[src/rtl/serin_shift_receiver.sv]
// Serial-input receive sequencer: SID synchroniser, start detect, LSB-first shift,
// stop check, SERIN holding register, done IRQ request and sticky error flags.
module serin_shift_receiver #(
  parameter int DATA_BITS   = 8,
  parameter int SYNC_STAGES = 2
) (
  input  logic                 clk,
  input  logic                 nReset,
  input  logic                 sid,
  input  logic                 serEn,
  input  logic                 bitTick,
  input  logic                 serinRead,
  input  logic                 skresClr,
  output logic                 resyncReq,
  output logic [DATA_BITS-1:0] serinData,
  output logic                 serinDone,
  output logic                 busy,
  output logic                 framerErr,
  output logic                 overrunErr
);

  // state | meaning
  // IDLE  | waiting for a falling edge on sidS
  // START | start bit seen, confirm it low at the first tick
  // DATA  | shifting data bits, one per tick
  // STOP  | sample stop bit, load SERIN
  localparam logic [1:0] ST_IDLE  = 2'd0;
  localparam logic [1:0] ST_START = 2'd1;
  localparam logic [1:0] ST_DATA  = 2'd2;
  localparam logic [1:0] ST_STOP  = 2'd3;

  localparam int CNT_W = $clog2(DATA_BITS);
  localparam logic [CNT_W-1:0] CNT_LAST = CNT_W'(DATA_BITS - 1);

  logic [SYNC_STAGES-1:0] sync_q;
  logic                   sid_p_q;
  logic [1:0]             state_q, state_d;
  logic [DATA_BITS-1:0]   shift_q, shift_d;
  logic [CNT_W-1:0]       cnt_q, cnt_d;
  logic [DATA_BITS-1:0]   data_q, data_d;
  logic                   done_q, resync_q, full_q, fe_q, ovr_q;
  logic                   full_d, fe_d, ovr_d;
  logic                   sid_s, start_edge, load;

  assign sid_s      = sync_q[SYNC_STAGES-1];
  assign start_edge = sid_p_q & ~sid_s;

  always_comb begin
    state_d = state_q;
    shift_d = shift_q;
    cnt_d   = cnt_q;
    load    = 1'b0;
    case (state_q)
      ST_IDLE: begin
        if (start_edge) begin
          state_d = ST_START;
          cnt_d   = '0;
        end
      end
      ST_START: begin
        if (bitTick) state_d = sid_s ? ST_IDLE : ST_DATA;
      end
      ST_DATA: begin
        if (bitTick) begin
          shift_d = {sid_s, shift_q[DATA_BITS-1:1]};
          cnt_d   = cnt_q + CNT_W'(1);
          if (cnt_q == CNT_LAST) state_d = ST_STOP;
        end
      end
      default: begin
        if (bitTick) begin
          load    = 1'b1;
          state_d = ST_IDLE;
        end
      end
    endcase
    // Disabling mid-frame drops the frame without touching SERIN or the flags
    if (!serEn) begin
      state_d = ST_IDLE;
      shift_d = '0;
      cnt_d   = '0;
      load    = 1'b0;
    end
  end

  assign data_d = load ? shift_q : data_q;
  assign full_d = load | (full_q & ~serinRead);
  assign fe_d   = (load & ~sid_s) | (fe_q & ~skresClr);
  assign ovr_d  = (load & full_q & ~serinRead) | (ovr_q & ~skresClr);

  always_ff @(posedge clk or negedge nReset) begin
    if (!nReset) begin
      sync_q   <= '1;
      sid_p_q  <= 1'b1;
      state_q  <= ST_IDLE;
      shift_q  <= '0;
      cnt_q    <= '0;
      data_q   <= '0;
      done_q   <= 1'b0;
      resync_q <= 1'b0;
      full_q   <= 1'b0;
      fe_q     <= 1'b0;
      ovr_q    <= 1'b0;
    end else begin
      sync_q   <= {sync_q[SYNC_STAGES-2:0], sid};
      sid_p_q  <= sid_s;
      state_q  <= state_d;
      shift_q  <= shift_d;
      cnt_q    <= cnt_d;
      data_q   <= data_d;
      done_q   <= load;
      resync_q <= (state_q == ST_IDLE) & start_edge;
      full_q   <= full_d;
      fe_q     <= fe_d;
      ovr_q    <= ovr_d;
    end
  end

  assign resyncReq  = resync_q;
  assign serinData  = data_q;
  assign serinDone  = done_q;
  assign busy       = (state_q != ST_IDLE);
  assign framerErr  = fe_q;
  assign overrunErr = ovr_q;

endmodule
[config.mk]
export PLATFORM = ihp-sg13g2
export DESIGN_NAME = serin_shift_receiver
export DESIGN_NICKNAME = d
export VERILOG_FILES = /design/src/rtl/serin_shift_receiver.sv
export SDC_FILE = /design/constraint.sdc
export NUM_CORES = 1
export LEC_CHECK = 0
export BUFFER_PORTS_ARGS = -buffer_cell sg13g2_buf_2
export CAP_MARGIN = 0
export CORE_UTILIZATION = 51
export DETAILED_ROUTE_END_ITERATION = 6
export PLACE_DENSITY = 0.86
export SYNTH_ARGS = -nofsm -noshare
export SYNTH_HDL_FRONTEND = slang
export SYNTH_SLANG_ARGS = --single-unit
[constraint.sdc]
create_clock -name clk -period 1.3 [get_ports clk]
set_clock_uncertainty 0.15 [all_clocks]
set_input_delay 0.065 -clock clk [delete_from_list [all_inputs] [get_ports clk]]
set_output_delay 0.065 -clock clk [all_outputs]
set_load 0.05 [all_outputs]
==> flow_summary.toml <==
[floorplanning]
floorplan.die.width_um = 100.8
tap_cells = 0
area_of_the_core_um2 = 4195
design.portCount = 20
floorplan.die.height_um = 100.8
num_rows = 17
initial_utilization_pct = 52.64
design.die.area_um2 = 10160

[pwr]
peakVddDrop_uv = 5159
power.density_cell_area_nw_per_um2 = 630.2
power_leakage_nw = 116.0

[route]
metal2_routed_wirelength_after_detailed_routing_mm = 1.904
dr.first_iter.drc_count = 38
routed_wire_length_per_instance_um = 22.83
drtAntennaViolNets = 0
drt-vias-per-instance = 5.914
vias = 822
metal3RoutedLength_mm = 1.200
route.final.wire_length_mm = 3.174
drcViolationCount = 0
routed-wl-metal4_um = 70
drt_pre_antenna_iters = 4

[synthesis]
yosys_warnings = 1
post_syn_nets = 105
synthTopCellsByArea = "dfrbpq_1 (64%), mux2_1 (14%), and2_1 (3.3%)"
synth_comb_area_leader = "multiplexers"
syn-instance-count = 98
synthMuxAreaShare_pct = 13.97
netlist.top_cell.by_area = "dfrbpq_1"
post_synth.cell_area_avg_um2 = 22.53
synthFlopType = "dfrbpq_1"
fraction_of_the_mapped_netlist_area_in_compound_gates_pct = 4.023
ys_ff_latch = 29
yosysSeqAreaShare_pct = 64.34
yosys.cell_types.count = 22
yosys.area_share.simple_pct = 13.72
synthesis.area_um2 = 2208
post_synth_xor_area_fraction_pct = 0
synthDominantCellAreaShare_pct = 64.34

[setup_path]
cp-end-kind = "register"
cp.required_ns = 1.26
critPathBufInv = 3
rr_worst_depth = 4
arrival_time_of_data_at_the_critical_path_endpoint_ns = 1.10
worst-path-max-fanout = 8
r2r-start = "state_q[1]$_DFFE_PN0P_"
r2r_setup_slack_ns = 0.19
worst-path-stages = 6
critPathCapture = "shift_q[1]$_DFFE_PN0P_"
critical_path.startpoint_type = "input port"
slowest_delay_ns = 0.34
cp-startpoint = "bitTick"
highest_delay_cell_along_the_critical_path = "dlygate4sd3_1"
worstPathCellList = "dlygate4sd3_1, buf_2, nand3b_1, buf_1, mux2_1, and2_1"
worst_r2r_endpoint = "shift_q[1]$_DFFE_PN0P_"
crit_family = "buffers and inverters"
path_class = "in -> reg"

[timing]
slew_headroom_pct = 90.73
fmax_mhz = 872.7
tns_ns = 0
drv_fanout = 0
timing.final.crit_share_pct = 88.14
worst_slew_pin_slew_ns = 0.2324
postLayoutSetupSlackWorst_ns = 0.1542
finalMaxSlewViolations = 0
rsz0062_at_grt = "no"
setup_viol = 0
final.min_clock_period_ns = 1.146
final-hold-violation-count = 0

[clock_network]
cts_tree = "built"
clk_pin_slew_worst_setup_hold_paths_ns = 0.05
htree_levels = 3
numCtsBuffers = 9
clkLatencyLatePin_ns = 0.22
clock_sinks = 29
cts_root_buffer = "buf_2"
ctsResizeCount = 0
cts_buffer_depth = 2

[hold_path]
hp-class = "reg -> reg"

[place]
port_buffers = 19
finalWeightedCongestion = 0.4871
place.detailed.hpwl_mm = 2.408
placement.setup.worst_slack_ns = 0.2106

[cells_and_area]
final_common_cell = "dfrbpq_1"
num_antenna_cells = 0
final_cell_mix = "dfrbpq_1 (29), buf_2 (28), mux2_1 (17)"
final_core_utilization_pct = 61.16
areaGrowthSynthToFinish_pct = 16.19
fillers = 216
layout-drive-gt1-share_pct = 20.86
finish.net_count = 145

[global_route]
grt_usage_pct = 4.678
largest_net_degree_at_the_start_of_global_routing = 9
overflow = 0
number_of_global_route_vias_before_repair = 838
grt_first_pass_wirelength_mm = 5.126
number_of_antenna_violations_at_the_first_check_in_global_routing = 0

[status]
status = "completed"

[run]
max-cap-violations = 0
## synthesized netlist by cell type (3+ instances only)
| cell | count |
|---|---|
| and2_1 | 8 |
| dfrbpq_1 | 29 |
| inv_1 | 5 |
| mux2_1 | 17 |
| nand2_1 | 6 |
| nand2b_1 | 3 |
| nor2_1 | 8 |
## worst reg2reg max path: cells and delay by family (launching register included)
| family | cells | stage delay [ns] |
|---|---|---|
| flip-flops | 1 | 0.26 |
| multiplexers | 1 | 0.18 |
| AND/OR/NAND/NOR | 2 | 0.22 |
| buffers and inverters | 1 | 0.19 |
## stage by stage
stage | power [W] | hold WS, ns | cell area, um^2 | instances
after floorplan | 0.001266 | -0.03416 | 2208 | 98
after global placement | 0.001289 | 0.02396 | 2386 | 122
after detailed placement | 0.001292 | 0.02456 | 2386 | 122
after CTS | 0.001624 | 0.05904 | 2566 | 139
after global routing | 0.001666 | 0.06624 | 2566 | 139
final | 0.001617 | 0.05535 | 2566 | 139
## kinds of logic after synthesis
group                  count (synthesis)
AOI/OAI and AO/OA                      8
and+or+nand+nor                       35
muxes                                 17
DFF                                   29
buffers and inverters                  9
## power by group
group	total, W	internal, W	switching, W
Combinational	0.0000696	0.0000303	0.0000392
Sequential	0.00121	0.00121	0.00000459
Clock	0.000333	0.000142	0.000191
## layout make-up
| type | count | area (um^2) | area share [%] |
|---|---|---|---|
| inverter | 5 | 27.22 | 1.061 |
| multi-input combinational | 60 | 700.4 | 27.30 |
| timing repair buffer | 33 | 319.3 | 12.45 |
| clock buffer | 9 | 81.65 | 3.182 |
| sequential | 29 | 1421 | 55.38 |
| clock inverter | 3 | 16.33 | 0.6365 |
## flip-flops by register name (all words and copies together), names as in the netlist
signal      flops
sid_p_q         1
state_q         2
sync_q          2
overrunErr      1
cnt_q           3
full_q          1
resyncReq       1
serinDone       1
serinData       8
shift_q         8
framerErr       1
## how the worst min path moves through the flow
stage / startpoint / to / slack, ns / depth (start not counted)
5_1_grt: nReset / serinData[4]$_DFFE_PN0P_ / 0.07 / 2
2_1_floorplan: sid / sync_q[0]$_DFF_PN1_ / -0.03 / 1
6_report: sync_q[0]$_DFF_PN1_ / sync_q[1]$_DFF_PN1_ / 0.06 / 0
4_1_cts: sync_q[0]$_DFF_PN1_ / sync_q[1]$_DFF_PN1_ / 0.06 / 0
3_3_place_gp: sid / sync_q[0]$_DFF_PN1_ / 0.02 / 2
3_5_place_dp: sid / sync_q[0]$_DFF_PN1_ / 0.02 / 2
## per-layer routing
| metal | global-route usage (%) | vias up | part of all wire (%) |
|---|---|---|---|
| Metal5 | 0 | - | 0 |
| Metal4 | 0 | 0 | 2.2 |
| Metal3 | 5.903 | 17 | 38 |
| Metal2 | 13.98 | 368 | 60 |
| Metal1 | - | 437 | - |
## what timing repair did
action                                 in CTS  in global routing
endpoints found under the hold margin       9                  0
hold buffers                                5                  0
setup buffers                               0                  0
No activity file was read; power rests on OpenSTA's default activity.
